**src/rtl/mem_arb_pkg.sv**
```systemverilog
// rtl/mem_arb_pkg.sv - shared constants for the unified memory port arbiter
// Contents: FSM state encoding, requester IDs, default data/address widths.
package mem_arb_pkg;

    localparam int DEF_WIDTH    = 32;
    localparam int DEF_ADDRSIZE = 12;

    localparam logic [0:0] ST_IDLE    = 1'b0;
    localparam logic [0:0] ST_RD_WAIT = 1'b1;

    // Requester IDs double as bit positions in the one-hot grant vector.
    typedef logic [1:0] port_id_t;
    localparam port_id_t ID_LD   = 2'd0;
    localparam port_id_t ID_D    = 2'd1;
    localparam port_id_t ID_IF   = 2'd2;
    localparam port_id_t ID_NONE = 2'd3;

endpackage

```
**src/rtl/mem_port_arbiter_if.sv**
```systemverilog
// rtl/mem_port_arbiter_if.sv - requester and memory signals of the port arbiter
// Groups: fetch port (if_*), data port (d_*), loader port (ld_*),
//         memory side (mem_*), and the busy status.
// Modports: slave = the arbiter, master = requesters plus memory model.
interface mem_port_arbiter_if #(
    parameter int WIDTH    = mem_arb_pkg::DEF_WIDTH,
    parameter int ADDRSIZE = mem_arb_pkg::DEF_ADDRSIZE
) ();

    logic                if_req;
    logic [ADDRSIZE-1:0] if_addr;
    logic                if_gnt;
    logic                if_rvalid;
    logic [WIDTH-1:0]    if_rdata;

    logic                d_req;
    logic                d_we;
    logic [ADDRSIZE-1:0] d_addr;
    logic [WIDTH-1:0]    d_wdata;
    logic                d_gnt;
    logic                d_rvalid;
    logic [WIDTH-1:0]    d_rdata;

    logic                ld_req;
    logic                ld_we;
    logic [ADDRSIZE-1:0] ld_addr;
    logic [WIDTH-1:0]    ld_wdata;
    logic                ld_gnt;
    logic                ld_rvalid;
    logic [WIDTH-1:0]    ld_rdata;

    logic                mem_en;
    logic                mem_we;
    logic [ADDRSIZE-1:0] mem_addr;
    logic [WIDTH-1:0]    mem_wdata;
    logic [WIDTH-1:0]    mem_rdata;

    logic                busy;

    modport slave (
        input  if_req, if_addr,
        output if_gnt, if_rvalid, if_rdata,
        input  d_req, d_we, d_addr, d_wdata,
        output d_gnt, d_rvalid, d_rdata,
        input  ld_req, ld_we, ld_addr, ld_wdata,
        output ld_gnt, ld_rvalid, ld_rdata,
        output mem_en, mem_we, mem_addr, mem_wdata,
        input  mem_rdata,
        output busy
    );

    modport master (
        output if_req, if_addr,
        input  if_gnt, if_rvalid, if_rdata,
        output d_req, d_we, d_addr, d_wdata,
        input  d_gnt, d_rvalid, d_rdata,
        output ld_req, ld_we, ld_addr, ld_wdata,
        input  ld_gnt, ld_rvalid, ld_rdata,
        input  mem_en, mem_we, mem_addr, mem_wdata,
        output mem_rdata,
        input  busy
    );

endinterface

```
**src/rtl/mem_arb_pick.sv**
```systemverilog
// rtl/mem_arb_pick.sv - fixed-priority selector with fetch starvation guard
// Ports: clk, rst (async active-low), arb_en (arbitration allowed this cycle),
//        ld_req/d_req/if_req (requests), gnt (one-hot, indexed by requester ID).
module mem_arb_pick #(
    parameter int STARVE_MAX = 4
) (
    input  logic       clk,
    input  logic       rst,
    input  logic       arb_en,
    input  logic       ld_req,
    input  logic       d_req,
    input  logic       if_req,
    output logic [2:0] gnt
);
    import mem_arb_pkg::*;

    localparam int SW = $clog2(STARVE_MAX + 1);

    logic [SW-1:0] starve_cnt;
    logic          starved;

    assign starved = (starve_cnt == SW'(STARVE_MAX));

    // Loader always wins; a starved fetch jumps ahead of the data port only.
    always_comb begin
        gnt = 3'b000;
        if (arb_en) begin
            if (ld_req)
                gnt[ID_LD] = 1'b1;
            else if (if_req && starved)
                gnt[ID_IF] = 1'b1;
            else if (d_req)
                gnt[ID_D] = 1'b1;
            else if (if_req)
                gnt[ID_IF] = 1'b1;
        end
    end

    // Counts data grants taken while fetch waits; loader grants and stall
    // cycles leave it unchanged.
    always_ff @(posedge clk or negedge rst) begin
        if (!rst)
            starve_cnt <= '0;
        else if (!if_req || gnt[ID_IF])
            starve_cnt <= '0;
        else if (gnt[ID_D] && !starved)
            starve_cnt <= starve_cnt + SW'(1);
    end

endmodule

```
**src/rtl/mem_port_arbiter.sv**
```systemverilog
// rtl/mem_port_arbiter.sv - shares one single-port memory among fetch, data and loader
// Ports: clk, rst (async active-low), bus (mem_port_arbiter_if.slave) carrying
//        the three requester ports, the memory strobe/address/data and busy.
module mem_port_arbiter import mem_arb_pkg::*; #(
    parameter int WIDTH      = DEF_WIDTH,
    parameter int ADDRSIZE   = DEF_ADDRSIZE,
    parameter int RD_LAT     = 1,
    parameter int STARVE_MAX = 4
) (
    input  logic                  clk,
    input  logic                  rst,
    mem_port_arbiter_if.slave     bus
);

    localparam int LW = (RD_LAT > 1) ? $clog2(RD_LAT) : 1;
    localparam logic [WIDTH-1:0]    DATA_ZERO = '0;
    localparam logic [ADDRSIZE-1:0] ADDR_ZERO = '0;

    logic [0:0]    state;
    logic [LW-1:0] lat_cnt;
    port_id_t      owner;
    logic [2:0]    gnt;
    logic          arb_en;
    logic          rd_gnt;
    logic          lat_done;

    // Grants are masked while reset is held so every output reads 0.
    assign arb_en = rst && (state == ST_IDLE);

    mem_arb_pick #(.STARVE_MAX(STARVE_MAX)) u_pick (
        .clk    (clk),
        .rst    (rst),
        .arb_en (arb_en),
        .ld_req (bus.ld_req),
        .d_req  (bus.d_req),
        .if_req (bus.if_req),
        .gnt    (gnt)
    );

    assign bus.ld_gnt = gnt[ID_LD];
    assign bus.d_gnt  = gnt[ID_D];
    assign bus.if_gnt = gnt[ID_IF];
    assign bus.busy   = (state == ST_RD_WAIT);

    assign rd_gnt   = gnt[ID_IF] | (gnt[ID_D] & ~bus.d_we) | (gnt[ID_LD] & ~bus.ld_we);
    assign lat_done = (lat_cnt == LW'(RD_LAT - 1));

    // Fetch carries no write data, so the memory sees zero for it.
    always_comb begin
        bus.mem_en    = |gnt;
        bus.mem_we    = 1'b0;
        bus.mem_addr  = ADDR_ZERO;
        bus.mem_wdata = DATA_ZERO;
        if (gnt[ID_LD]) begin
            bus.mem_we    = bus.ld_we;
            bus.mem_addr  = bus.ld_addr;
            bus.mem_wdata = bus.ld_wdata;
        end else if (gnt[ID_D]) begin
            bus.mem_we    = bus.d_we;
            bus.mem_addr  = bus.d_addr;
            bus.mem_wdata = bus.d_wdata;
        end else if (gnt[ID_IF]) begin
            bus.mem_addr  = bus.if_addr;
        end
    end

    // RD_WAIT spans the RD_LAT cycles after the read grant; mem_rdata is
    // valid in the last of them, so the next grant follows one cycle later.
    always_ff @(posedge clk or negedge rst) begin
        if (!rst) begin
            state   <= ST_IDLE;
            lat_cnt <= '0;
            owner   <= ID_NONE;
        end else begin
            case (state)
                ST_IDLE: begin
                    if (rd_gnt) begin
                        state   <= ST_RD_WAIT;
                        lat_cnt <= '0;
                        owner   <= gnt[ID_LD] ? ID_LD : (gnt[ID_D] ? ID_D : ID_IF);
                    end
                end
                ST_RD_WAIT: begin
                    if (lat_done) begin
                        state   <= ST_IDLE;
                        lat_cnt <= '0;
                    end else begin
                        lat_cnt <= lat_cnt + LW'(1);
                    end
                end
                default: state <= ST_IDLE;
            endcase
        end
    end

    always_ff @(posedge clk or negedge rst) begin
        if (!rst) begin
            bus.if_rvalid <= 1'b0;
            bus.d_rvalid  <= 1'b0;
            bus.ld_rvalid <= 1'b0;
            bus.if_rdata  <= DATA_ZERO;
            bus.d_rdata   <= DATA_ZERO;
            bus.ld_rdata  <= DATA_ZERO;
        end else begin
            bus.if_rvalid <= 1'b0;
            bus.d_rvalid  <= 1'b0;
            bus.ld_rvalid <= 1'b0;
            if (state == ST_RD_WAIT && lat_done) begin
                case (owner)
                    ID_LD: begin
                        bus.ld_rvalid <= 1'b1;
                        bus.ld_rdata  <= bus.mem_rdata;
                    end
                    ID_D: begin
                        bus.d_rvalid <= 1'b1;
                        bus.d_rdata  <= bus.mem_rdata;
                    end
                    ID_IF: begin
                        bus.if_rvalid <= 1'b1;
                        bus.if_rdata  <= bus.mem_rdata;
                    end
                    default: ;
                endcase
            end
        end
    end

endmodule
```
**src/flat_wrapper.sv**
```systemverilog
// flat-port wrapper written by rule: the top's interface ports become plain ports
module mem_port_arbiter_flat import mem_arb_pkg::*;
#(
    parameter int WIDTH      = DEF_WIDTH,
    parameter int ADDRSIZE   = DEF_ADDRSIZE,
    parameter int RD_LAT     = 1,
    parameter int STARVE_MAX = 4
)
  (clk, rst, bus_if_req, bus_if_addr, bus_if_gnt, bus_if_rvalid, bus_if_rdata, bus_d_req, bus_d_we, bus_d_addr, bus_d_wdata, bus_d_gnt, bus_d_rvalid, bus_d_rdata, bus_ld_req, bus_ld_we, bus_ld_addr, bus_ld_wdata, bus_ld_gnt, bus_ld_rvalid, bus_ld_rdata, bus_mem_en, bus_mem_we, bus_mem_addr, bus_mem_wdata, bus_mem_rdata, bus_busy);
  mem_port_arbiter_if #(.WIDTH(WIDTH), .ADDRSIZE(ADDRSIZE)) bus_i ();
  input  logic clk;
  input  logic rst;
  input wire logic [$bits(bus_i.if_req)-1:0] bus_if_req;
  input wire logic [$bits(bus_i.if_addr)-1:0] bus_if_addr;
  output wire logic [$bits(bus_i.if_gnt)-1:0] bus_if_gnt;
  output wire logic [$bits(bus_i.if_rvalid)-1:0] bus_if_rvalid;
  output wire logic [$bits(bus_i.if_rdata)-1:0] bus_if_rdata;
  input wire logic [$bits(bus_i.d_req)-1:0] bus_d_req;
  input wire logic [$bits(bus_i.d_we)-1:0] bus_d_we;
  input wire logic [$bits(bus_i.d_addr)-1:0] bus_d_addr;
  input wire logic [$bits(bus_i.d_wdata)-1:0] bus_d_wdata;
  output wire logic [$bits(bus_i.d_gnt)-1:0] bus_d_gnt;
  output wire logic [$bits(bus_i.d_rvalid)-1:0] bus_d_rvalid;
  output wire logic [$bits(bus_i.d_rdata)-1:0] bus_d_rdata;
  input wire logic [$bits(bus_i.ld_req)-1:0] bus_ld_req;
  input wire logic [$bits(bus_i.ld_we)-1:0] bus_ld_we;
  input wire logic [$bits(bus_i.ld_addr)-1:0] bus_ld_addr;
  input wire logic [$bits(bus_i.ld_wdata)-1:0] bus_ld_wdata;
  output wire logic [$bits(bus_i.ld_gnt)-1:0] bus_ld_gnt;
  output wire logic [$bits(bus_i.ld_rvalid)-1:0] bus_ld_rvalid;
  output wire logic [$bits(bus_i.ld_rdata)-1:0] bus_ld_rdata;
  output wire logic [$bits(bus_i.mem_en)-1:0] bus_mem_en;
  output wire logic [$bits(bus_i.mem_we)-1:0] bus_mem_we;
  output wire logic [$bits(bus_i.mem_addr)-1:0] bus_mem_addr;
  output wire logic [$bits(bus_i.mem_wdata)-1:0] bus_mem_wdata;
  input wire logic [$bits(bus_i.mem_rdata)-1:0] bus_mem_rdata;
  output wire logic [$bits(bus_i.busy)-1:0] bus_busy;
  assign bus_i.if_req = bus_if_req;
  assign bus_i.if_addr = bus_if_addr;
  assign bus_if_gnt = bus_i.if_gnt;
  assign bus_if_rvalid = bus_i.if_rvalid;
  assign bus_if_rdata = bus_i.if_rdata;
  assign bus_i.d_req = bus_d_req;
  assign bus_i.d_we = bus_d_we;
  assign bus_i.d_addr = bus_d_addr;
  assign bus_i.d_wdata = bus_d_wdata;
  assign bus_d_gnt = bus_i.d_gnt;
  assign bus_d_rvalid = bus_i.d_rvalid;
  assign bus_d_rdata = bus_i.d_rdata;
  assign bus_i.ld_req = bus_ld_req;
  assign bus_i.ld_we = bus_ld_we;
  assign bus_i.ld_addr = bus_ld_addr;
  assign bus_i.ld_wdata = bus_ld_wdata;
  assign bus_ld_gnt = bus_i.ld_gnt;
  assign bus_ld_rvalid = bus_i.ld_rvalid;
  assign bus_ld_rdata = bus_i.ld_rdata;
  assign bus_mem_en = bus_i.mem_en;
  assign bus_mem_we = bus_i.mem_we;
  assign bus_mem_addr = bus_i.mem_addr;
  assign bus_mem_wdata = bus_i.mem_wdata;
  assign bus_i.mem_rdata = bus_mem_rdata;
  assign bus_busy = bus_i.busy;
  mem_port_arbiter #(.WIDTH(WIDTH), .ADDRSIZE(ADDRSIZE), .RD_LAT(RD_LAT), .STARVE_MAX(STARVE_MAX)) u_core (.clk(clk), .rst(rst), .bus(bus_i));
endmodule
```
**config.mk**
```make
export PLATFORM = asap7
export DESIGN_NAME = mem_port_arbiter_flat
export DESIGN_NICKNAME = d
export VERILOG_FILES = /design/src/rtl/mem_arb_pkg.sv /design/src/rtl/mem_port_arbiter_if.sv /design/src/rtl/mem_arb_pick.sv /design/src/rtl/mem_port_arbiter.sv /design/src/flat_wrapper.sv
export SDC_FILE = /design/constraint.sdc
export NUM_CORES = 1
export LEC_CHECK = 0
export ABC_CLOCK_PERIOD_IN_PS = 830
export BUFFER_PORTS_ARGS = -buffer_cell BUFx2_ASAP7_75t_R
export CAP_MARGIN = 20
export CORE_UTILIZATION = 52
export CORNER = TC
export DETAILED_ROUTE_END_ITERATION = 7
export PLACE_DENSITY = 0.95
export SLEW_MARGIN = 20
export SYNTH_ARGS = -nofsm -noshare
export SYNTH_HDL_FRONTEND = slang
export SYNTH_SLANG_ARGS = --single-unit
```
**constraint.sdc**
```tcl
# times in ps, capacitances in fF
create_clock -name clk -period 830 [get_ports clk]
set_clock_uncertainty 10 [all_clocks]
set_input_delay 207.5 -clock clk [delete_from_list [all_inputs] [get_ports clk]]
set_output_delay 207.5 -clock clk [all_outputs]
set_load 5 [all_outputs]
```
==> summary.md, run 1 <==
| Metric | Value |
|---|---|
| Fillers | 707 |
| Post-synthesis cell type with the largest combined area | DFFASRHQNx1 |
| Clock share of power | 10.6% |
| Synth cell types | 29 |
| Rows | 44 |
| Crit path cell chain | BUFx3, NAND2x2, OR3x1, NOR2x1, BUFx3, AO22x1, BUFx2 |
| Switching Fraction | 44.0% |
| Ant diodes | 0 |
| DRT Pass-1 Iters | 4 |
| P_sw | 0.327 mW |
| Internal power | 0.416 mW |
| Worst Path Required | 613 ps |
| CTS resizes | 0 |
| IO Port Bufs | 287 |
| Clock Pin Slew Worst Setup and Hold Paths | 29 ps |
| Nets | 1029 |
| Ys async rst share | 100% |
| Final Critical Period | 646 ps |
| Cell Pwr Density | 7280 nW/um^2 |
| DP HPWL | 1670 um |
| CTS Hold Bufs | 0 |
| Main synth FF type | DFFASRHQNx1 |
| Fin. max-slew vios | 0 |
| Root buf cell | BUFx4 |
| Global-route wire length before repair | 3080 um |
| Final period utilization | 77.8% |
| Worst slew margin | 44.5% |
| YS warnings | 1 |
| Largest net degree at the start of global routing | 106 |
| Placed cell area | 100 um^2 |
| Mapped Area | 75.0 um^2 |
| Vias in the first global route | 5985 |
| CTS buffer count | 9 |
| Post-synthesis sequential area ratio | 53.0% |
| GRT Total Usage | 12.5% |
| Cells after Synth | 515 |
| Crit-path max cell delay | 52 ps |
| Via count | 6248 |
| Bufs and invs on worst path | 3 |
| Max Fanout on Critical Path | 48 |
| Worst r2r src | u_core.bus.busy |
| Origin of the worst setup path | rst |
| Share of layout cells above drive strength 1 | 39.9% |
| Die Wd | 14.0 um |
| Die area | 196 um^2 |
| Cell leakage power | 67.3 nW |
| # IOs | 288 |
| RSZ-0062 raised after global routing | no |
| Total of max-cap violations | 0 |
| Worst hold-check path type | reg -> reg |
| First DRT Iteration DRCs | 215 |
| Core Region | 142 um^2 |
| Final Hold Fails | 0 |
| Postcts setup bufs | 0 |
| Total Neg Setup Slack | 0 ps |
| Bufs on Longest Clock Path | 2 |
| Initial core utilization | 52.9% |
| Syn_area_per_cell | 0.146 um^2 |
| Clock sinks | 105 |
| Top delay family on crit path | buffers and inverters |
| Most frequent cells in the layout | BUFx2 (287), INVx1 (107), DFFASRHQNx1 (105), TIEHIx1 (105), NOR2x1 (97) |
| Hold Path Origin | u_core.owner[0] |
| GRT overflow | 0 |
| M3 Wirelength | 946 um |
| Max Fclk | 1.55 GHz |
| Post-route cell area | 102 um^2 |
| Drt drc | 0 |
| Growth of design area from synthesis to finish | 35.9% |
| Area share of the largest cell type after synthesis | 53.0% |
| Final GP Congestion | 0.754 |
| VDD IR max | 1.94 mV |
| Multi-input gate area | 26.9 um^2 |
| Seq pwr share | 38.2% |
| Critical path class | in -> out |
| Slew @ Worst Pin | 178 ps |
| H-tree depth | 3 |
| Yosys reg bits | 105 |
| Synth top area cells | DFFASRHQNx1 (53%), NOR2x1 (11%), AO21x1 (11%) |
| Status | completed |
| Reg area | 39.8 um^2 |
| Commonest non-fill, non-tap cell in the layout | BUFx2 |
| Routed Antenna Nets | 0 |
| DRT Wirelength | 2050 um |
| M4 wire length | 368 um |
| CTS tree | done |
| Cell repeated most along the worst path | BUFx3 |
| CP max stage cell | BUFx3 |
| Nature of the critical path startpoint | input port |
| Power share of the combinational group | 51.1% |
| M2 WL | 571 um |
| Via/cell ratio | 6.36 |
| Arrival @ worst endpoint | 428 ps |
| Chip height | 14.0 um |
| Clock latency on the worst-skew pair | 65 ps |
| Wire per inst | 2.09 um |
| Uppermost layer routed | M7 |
| CP Capture Type | output pin |
| # setup viols final | 0 |
[sequential cells by signal, summed over array words and instances (netlist names), 2 cells and up]
register / cells
u_core.bus.d_rdata: 32
u_core.bus.if_rdata: 32
u_core.bus.ld_rdata: 32
u_core.u_pick.starve_cnt: 3
u_core.owner: 2
[synth_stat cells, drive strengths merged (3+ instances only)]
| master | n |
|---|---|
| AND3 | 6 |
| AO22 | 33 |
| BUF | 34 |
| OA21 | 6 |
| AO222 | 12 |
| NAND2 | 3 |
| AO21 | 95 |
| NOR2 | 98 |
| INV | 107 |
| OR3 | 3 |
| DFFASRHQN | 105 |
[power groups by stage]
stage	sequential (mW)	combinational (mW)	clock, mW
6_report	0.284	0.380	0.0789
5_1_grt	0.287	0.394	0.0846
4_1_cts	0.284	0.381	0.0798
3_5_place_dp	0.288	0.380	0
3_3_place_gp	0.286	0.376	0
2_1_floorplan	0.281	0.273	0
[cell type report]
class | count | area share (%)
clock buffer | 11 | 1.17
multi-input combinational | 268 | 26.4
sequential | 105 | 39.0
timing repair buffer | 294 | 21.2
clock inverter | 5 | 0.658
tap | 88 | 2.52
inverter | 107 | 4.59
tie | 105 | 4.50
[final timing paths]
check	to	slack [ps]	cells past startpoint
setup / recovery	bus_mem_wdata[25]	184	7
hold reg to reg	u_core.owner[0]	61	1
min in group asynchronous	u_core.bus.ld_rdata[31]	173	2
max in group asynchronous	u_core.owner[1]	561	2
setup reg to reg	u_core.bus.ld_rdata[6]	431	5
hold / removal	u_core.owner[0]	61	1
[routing by layer]
metal	vias to the layer above	track usage (%)
M7	-	1.47
M6	6	0.0330
M5	6	5.56
M4	141	8.29
M3	662	24.3
M2	3136	23.1
M1	2297	-
[logic make-up (layout without fill, tap and decap cells)]
family                 Yosys count  count (layout)  share of synthesized area, %
AOI/OAI and AO/OA              152             152                          22.0
other                            1             105                        0.0583
buffers and inverters          141             417                          11.1
DFF                            105             105                          53.0
and+or+nand+nor                116             116                          13.9
[through the flow]
| step | setup WS [ps] | cells | hold WS, ps | power [mW] | utilization (%) |
|---|---|---|---|---|---|
| floorplan | 240 | 619 | 56.1 | 0.554 | - |
| global placement | 186 | 967 | 59.9 | 0.662 | 70.6 |
| detailed placement | 185 | 967 | 61.6 | 0.668 | 70.6 |
| CTS | 185 | 983 | 60.4 | 0.745 | 71.9 |
| global route | 177 | 983 | 62.3 | 0.766 | 71.9 |
| finish | 184 | 983 | 61.1 | 0.742 | 71.9 |
(Power assumes the default switching activity.)
==> run 2: changes to the inputs <==
ABC_AREA = 1   (was not set)
ABC_CLOCK_PERIOD_IN_PS = 620   (was 830)
CORE_UTILIZATION = 48   (was 52)
PLACE_DENSITY = 0.93   (was 0.95)
clock period = 620 ps   (was 830 ps; I/O delays follow)
==> summary.md, run 2 <==
| Metric | Value |
|---|---|
| # IOs | 288 (unchanged) |
| GRT overflow | 0 (unchanged) |
| Cell leakage power | 69.6 nW (was 67.3 nW) |
| Vias in the first global route | 6041 (was 5985) |
| Cells after Synth | 555 (was 515) |
| Wire per inst | 2.01 um (was 2.09 um) |
| Via count | 6464 (was 6248) |
| Total of max-cap violations | 0 (unchanged) |
| Crit path cell chain | BUFx3, NAND2x2, NOR2x1, BUFx3, AO32x1, BUFx2 (was BUFx3, NAND2x2, OR3x1, NOR2x1, BUFx3, AO22x1, BUFx2) |
| VDD IR max | 2.42 mV (was 1.94 mV) |
| Nature of the critical path startpoint | input port (unchanged) |
| Clock share of power | 11.4% (was 10.6%) |
| Clock latency on the worst-skew pair | 67 ps (was 65 ps) |
| Nets | 1070 (was 1029) |
| Biggest regs | u_core.bus.d_rdata (32), u_core.bus.if_rdata (32), u_core.bus.ld_rdata (32) (unchanged) |
| Syn_area_per_cell | 0.138 um^2 (was 0.146 um^2) |
| Bufs on Longest Clock Path | 2 (unchanged) |
| Largest net degree at the start of global routing | 100 (was 106) |
| Ys async rst share | 100% (unchanged) |
| Most frequent cells in the layout | BUFx2 (286), INVx1 (114), DFFASRHQNx1 (105), TIEHIx1 (105), NOR2x1 (103) (was BUFx2 (287), INVx1 (107), DFFASRHQNx1 (105), TIEHIx1 (105), NOR2x1 (97)) |
| Core Region | 156 um^2 (was 142 um^2) |
| Synth top area cells | DFFASRHQNx1 (52%), NOR2x1 (12%), AO21x1 (11%) (was DFFASRHQNx1 (53%), NOR2x1 (11%), AO21x1 (11%)) |
| Crit-path max cell delay | 54 ps (was 52 ps) |
| # setup viols final | 0 (unchanged) |
| Root buf cell | BUFx4 (unchanged) |
| Yosys reg bits | 105 (unchanged) |
| Final Hold Fails | 0 (unchanged) |
| Routed Antenna Nets | 0 (unchanged) |
| Total Neg Setup Slack | 0 ps (unchanged) |
| Switching Fraction | 44.7% (was 44.0%) |
| Clock sinks | 105 (unchanged) |
| CP Capture Type | output pin (unchanged) |
| DRT Wirelength | 2070 um (was 2050 um) |
| Arrival @ worst endpoint | 404 ps (was 428 ps) |
| CTS buffer count | 9 (unchanged) |
| CTS resizes | 0 (unchanged) |
| Ant diodes | 0 (unchanged) |
| P_sw | 0.435 mW (was 0.327 mW) |
| Area share of the largest cell type after synthesis | 52.0% (was 53.0%) |
| Power share of the combinational group | 50.5% (was 51.1%) |
| Fillers | 778 (was 707) |
| Max Fanout on Critical Path | 33 (was 48) |
| YS warnings | 1 (unchanged) |
| Worst hold-check path type | reg -> reg (unchanged) |
| DP HPWL | 1660 um (was 1670 um) |
| Drt drc | 0 (unchanged) |
| Seq pwr share | 38.1% (was 38.2%) |
| Fin. max-slew vios | 0 (unchanged) |
| Internal power | 0.537 mW (was 0.416 mW) |
| Growth of design area from synthesis to finish | 36.6% (was 35.9%) |
| Final GP Congestion | 0.685 (was 0.754) |
| Final Critical Period | 569 ps |
| Cell Pwr Density | 9290 nW/um^2 (was 7280 nW/um^2) |
| First DRT Iteration DRCs | 193 (was 215) |
| Max Fclk | 1.76 GHz |
| Die area | 214 um^2 (was 196 um^2) |
| Final Core Density | 66.9% (was 71.9%) |
| CTS tree | done (unchanged) |
| Final period utilization | 91.8% |
| Commonest non-fill, non-tap cell in the layout | BUFx2 (unchanged) |
| Status | completed (unchanged) |
| Most numerous cell in the Yosys netlist | INVx1 (unchanged) |
| IO Port Bufs | 287 (unchanged) |
| Synth cell types | 22 (was 29) |
| Cell repeated most along the worst path | BUFx3 (unchanged) |
| RSZ-0062 raised after global routing | no (unchanged) |
| Mapped Area | 76.6 um^2 (was 75.0 um^2) |
| GRT Total Usage | 11.6% (was 12.5%) |
| Rows | 46 (was 44) |
| Post-synthesis sequential area ratio | 52.0% (was 53.0%) |
| Via/cell ratio | 6.29 (was 6.36) |
| Worst slew margin | 29.0% (was 44.5%) |
| Clock Pin Slew Worst Setup and Hold Paths | 33 ps (was 29 ps) |
| Critical path class | in -> out (unchanged) |
| Share of layout cells above drive strength 1 | 35.9% (was 39.9%) |
| Slew @ Worst Pin | 227 ps (was 178 ps) |
| CP max stage cell | NOR2x1 (was BUFx3) |
| Commonest cells in the synthesized netlist | INVx1 (114), DFFASRHQNx1 (105), NOR2x1 (103), AO21x1 (96), AO32x1 (33) (was INVx1 (107), DFFASRHQNx1 (105), NOR2x1 (97), AO21x1 (95), AO22x2 (20)) |
| Main synth FF type | DFFASRHQNx1 (unchanged) |
| Post-synthesis cell type with the largest combined area | DFFASRHQNx1 (unchanged) |
| Postcts setup bufs | 0 (unchanged) |
| Chip height | 14.6 um (was 14.0 um) |
| H-tree depth | 3 (unchanged) |
| Placed Instances | 1012 (was 967) |
| Initial core utilization | 49.0% (was 52.9%) |
| DRT Pass-1 Iters | 4 (unchanged) |
| Worst Path Required | 455 ps (was 613 ps) |
| Global-route wire length before repair | 3110 um (was 3080 um) |
| CTS Hold Bufs | 0 (unchanged) |
| Final non-filler cell total | 1028 (was 983) |
| Die Wd | 14.6 um (was 14.0 um) |
==> run 2: changes by cell type in the layout (fill, tap and decap cells not counted), moves of 7 or more <==
| cell | before | now |
|---|---|---|
| OAI21x1 | 1 | 11 |
| AO22x1 | 13 | 0 |
| NAND2x1 | 2 | 14 |
| AO222x2 | 12 | 0 |
| AO32x1 | 0 | 33 |
| AO22x2 | 20 | 0 |
| AND2x2 | 0 | 15 |
| AOI21x1 | 2 | 14 |
| INVx1 | 107 | 114 |
==> run 2: logic make-up after synthesis <==
| group | after synthesis | synth area share (%) |
|---|---|---|
| flops | 105 | 52.0 |
| compound gates | 156 | 20.1 |
| buf+inv | 150 | 10.6 |
| other cells | 1 | 0.0571 |
| simple gates | 143 | 17.3 |
==> run 2: area by class of cell <==
cell class / instances / area, um^2 / area share [%]
clock inverter: 7 / 1.18 / 1.13
tap: 92 / 2.68 / 2.56
inverter: 117 / 5.22 / 4.99
multi-input combinational: 299 / 28.6 / 27.3
sequential: 105 / 39.8 / 38.1
timing repair buffer: 294 / 21.6 / 20.7
tie: 105 / 4.59 / 4.39
clock buffer: 9 / 0.919 / 0.878
==> run 2: path summary, 6_finish.rpt <==
check                                          end  slack (ps)  cells after the start             from
setup reg to reg            u_core.bus.ld_rdata[2]         269                      5  u_core.bus.busy
max in group asynchronous    u_core.bus.d_rdata[8]         409                      2              rst
min in group asynchronous  u_core.bus.ld_rdata[15]          63                      1              rst
setup / recovery                  bus_mem_wdata[2]          51                      6              rst
hold reg to reg                    u_core.owner[1]          54                      1  u_core.owner[1]
hold / removal                     u_core.owner[1]          54                      1  u_core.owner[1]
==> run 2: stage by stage <==
step | instance area [um^2] | power [mW] | setup WS [ps] | hold slack, ps
2_1_floorplan | 81.1 | 0.721 | 139 | 50.9
4_1_cts | 105 | 0.976 | 56.4 | 54.0
6_report | 105 | 0.972 | 50.9 | 53.9
3_5_place_dp | 102 | 0.868 | 56.6 | 55.4
5_1_grt | 105 | 1.00 | 45.1 | 56.4
3_3_place_gp | 102 | 0.861 | 59.5 | 53.1
==> run 2: layer usage <==
metal	vias up	global-route usage (%)	wire length, um
M2	3226	21.4	575
M1	2392	-	-
M3	709	22.9	955
M4	137	7.44	388
M7	-	0	0
M6	0	0	0
M5	0	5.59	146
==> run 2: power groups by stage <==
| stage | logic [mW] | registers (mW) | clock network, mW |
|---|---|---|---|
| 3_3_place_gp | 0.487 | 0.375 | 0 |
| 3_5_place_dp | 0.492 | 0.376 | 0 |
| 2_1_floorplan | 0.353 | 0.368 | 0 |
| 4_1_cts | 0.493 | 0.371 | 0.112 |
| 6_report | 0.491 | 0.371 | 0.111 |
| 5_1_grt | 0.510 | 0.376 | 0.118 |
==> run 2: critical path: cells and delay by family <==
family          cells  cell delay (ps)
buf+inv             3              106
compound gates      1               43
simple gates        2               87
==> run 3: changes to the inputs <==
ABC_AREA = 0   (was 1)
CAP_MARGIN = 5   (was 20)
==> summary.md, run 3 (same netlist as run 1, synthesis figures left out) <==
| Metric | Value |
|---|---|
| Nets | 1031 (was 1070) |
| # setup viols final | 0 (unchanged) |
| Slew @ Worst Pin | 196 ps (was 227 ps) |
| Cell Pwr Density | 9760 nW/um^2 (was 9290 nW/um^2) |
| First DRT Iteration DRCs | 224 (was 193) |
| Rows | 46 (unchanged) |
| IO Port Bufs | 287 (unchanged) |
| Arrival @ worst endpoint | 392 ps (was 404 ps) |
| Most frequent cells in the layout | BUFx2 (286), INVx1 (107), DFFASRHQNx1 (105), TIEHIx1 (105), NOR2x1 (97) (was BUFx2 (286), INVx1 (114), DFFASRHQNx1 (105), TIEHIx1 (105), NOR2x1 (103)) |
| VDD IR max | 2.64 mV (was 2.42 mV) |
| Commonest non-fill, non-tap cell in the layout | BUFx2 (unchanged) |
| GRT overflow | 0 (unchanged) |
| H-tree depth | 3 (unchanged) |
| Bufs and invs on worst path | 3 (unchanged) |
| Status | completed (unchanged) |
| P_sw | 0.436 mW (was 0.435 mW) |
| Die area | 210 um^2 (was 214 um^2) |
| CP max stage cell | AO222x2 (was NOR2x1) |
| Bufs on Longest Clock Path | 2 (unchanged) |
| CTS Hold Bufs | 0 (unchanged) |
| Max Fclk | 1.80 GHz (was 1.76 GHz) |
| Routed Antenna Nets | 0 (unchanged) |
| Postcts setup bufs | 0 (unchanged) |
| DP HPWL | 1530 um (was 1660 um) |
| Final period utilization | 89.8% (was 91.8%) |
| CTS resizes | 0 (unchanged) |
| Origin of the worst setup path | rst (unchanged) |
| Core Region | 155 um^2 (was 156 um^2) |
| Chip height | 14.5 um (was 14.6 um) |
| GRT Total Usage | 11.1% (was 11.6%) |
| Growth of design area from synthesis to finish | 36.9% (was 36.6%) |
| CTS buffer count | 9 (unchanged) |
| Final Hold Fails | 0 (unchanged) |
| Worst Path Required | 455 ps (about the same) |
| Final Critical Period | 557 ps (was 569 ps) |
| Power share of the combinational group | 50.6% (was 50.5%) |
| Vias in the first global route | 6012 (was 6041) |
| Die Wd | 14.5 um (was 14.6 um) |
| Fin. max-slew vios | 0 (unchanged) |
| Clock latency on the worst-skew pair | 66 ps (was 67 ps) |
| DRT Wirelength | 1940 um (was 2070 um) |
| Switching Fraction | 43.5% (was 44.7%) |
| Ant diodes | 0 (unchanged) |
| Final Core Density | 66.3% (was 66.9%) |
| Clock sinks | 105 (unchanged) |
| Initial core utilization | 48.4% (was 49.0%) |
| Nature of the critical path startpoint | input port (unchanged) |
| Share of layout cells above drive strength 1 | 40.0% (was 35.9%) |
| M2 Track Usage GR | 24.0% (was 21.4%) |
| Total Neg Setup Slack | 0 ps (unchanged) |
| Largest net degree at the start of global routing | 59 (was 100) |
| Final hold slack | 60.9 ps (was 53.9 ps) |
| CP Capture Point | bus_mem_addr[10] (was bus_mem_wdata[2]) |
| CP Depth | 7 (was 6) |
| Seq pwr share | 37.9% (was 38.1%) |
| Top delay family on crit path | buffers and inverters (unchanged) |
| GRT busiest layer | M2 (was M3) |
| Root buf cell | BUFx4 (unchanged) |
| Final GP Congestion | 0.607 (was 0.685) |
| M3 usage | 20.1% (was 22.9%) |
| Max Fanout on Critical Path | 25 (was 33) |
| Critical path class | in -> out (unchanged) |
| Worst slew margin | 38.7% (was 29.0%) |
| Internal power | 0.567 mW (was 0.537 mW) |
| Flop2flop setup slack | 260 ps (was 269 ps) |
| Cell leakage power | 68.5 nW (was 69.6 nW) |
| CP Capture Type | output pin (unchanged) |
| RSZ-0062 raised after global routing | no (unchanged) |
| R2R cell count | 5 (unchanged) |
| Wire per inst | 1.96 um (was 2.01 um) |
| Worst r2r src | u_core.bus.busy (unchanged) |
| Crit path cell chain | BUFx3, NAND2x2, OR3x1, NOR2x1, BUFx6f, AO222x2, BUFx2 (was BUFx3, NAND2x2, NOR2x1, BUFx3, AO32x1, BUFx2) |
| Worst hold-check path type | reg -> reg (unchanged) |
| Via/cell ratio | 6.42 (was 6.29) |
| Total of max-cap violations | 0 (unchanged) |
| Place WS | 67.3 ps (was 56.6 ps) |
| DRT Pass-1 Iters | 4 (unchanged) |
| Global-route wire length before repair | 3000 um (was 3110 um) |
| Clock share of power | 11.6% (was 11.4%) |
| Crit-path max cell delay | 48 ps (was 54 ps) |
| Clock Pin Slew Worst Setup and Hold Paths | 30 ps (was 33 ps) |
| Hold Path Origin | u_core.owner[0] (was u_core.owner[1]) |
| Biggest regs | u_core.bus.d_rdata (32), u_core.bus.if_rdata (32), u_core.bus.ld_rdata (32) (unchanged) |
| Via count | 6347 (was 6464) |
| Drt drc | 0 (unchanged) |
| Fin worst setup slack | 63.0 ps (was 50.9 ps) |
| CTS tree | done (unchanged) |
| # IOs | 288 (unchanged) |
| Reg2Reg Capture Point | u_core.bus.ld_rdata[5] (was u_core.bus.ld_rdata[2]) |
| M4 Use GR | 5.96% (was 7.44%) |
==> run 3: cell types whose count changed in the layout (fill, tap and decap cells not counted), sizes merged, moves of 4 or more <==
cell and delta:
BUF +5, NOR2 -5, NAND2 -15, AO222 +12
OAI21 -10, AOI21 -12, AO22 +33, OA21 +4
AO32 -33, INV -12, AND2 -15
==> run 3: metrics by stage <==
| stage | instances | total power, mW | instance area (um^2) |
|---|---|---|---|
| global placement | 973 | 0.886 | 101 |
| finish | 989 | 1.00 | 103 |
| detailed placement | 973 | 0.893 | 101 |
| global route | 989 | 1.03 | 103 |
| floorplan | 619 | 0.742 | 79.6 |
| CTS | 989 | 1.01 | 103 |
==> run 3: layout make-up <==
cell class	instances	area, um^2
clock buffers	12	1.50
clock inverters	4	0.598
fillers	760	52.2
inverters	107	4.68
multi-input cells	268	26.9
flip-flops and latches	105	39.8
well taps	92	2.68
tie cells	105	4.59
repair buffers	296	22.0
==> run 3: power groups by stage <==
stage	registers [mW]	clock network [mW]	logic, mW
after floorplan	0.376	0	0.366
after global placement	0.384	0	0.502
after detailed placement	0.385	0	0.509
after CTS	0.379	0.117	0.510
after global routing	0.385	0.123	0.527
final	0.380	0.116	0.507
==> run 3: routing by layer <==
metal	up-vias	wire length (um)
M1	2301	-
M2	3186	605
M3	653	830
M4	203	324
M5	2	180
M6	2	0
M7	-	0
==> run 3: how the worst min path moves through the flow <==
stage	endpoint	slack, ps	depth (start not counted)
after floorplan	u_core.owner[0]	56	1
after global placement	u_core.owner[0]	64	1
after detailed placement	u_core.owner[0]	63	1
after CTS	u_core.owner[0]	62	1
after global routing	u_core.bus.d_rdata[0]	61	1
final	u_core.owner[0]	61	1
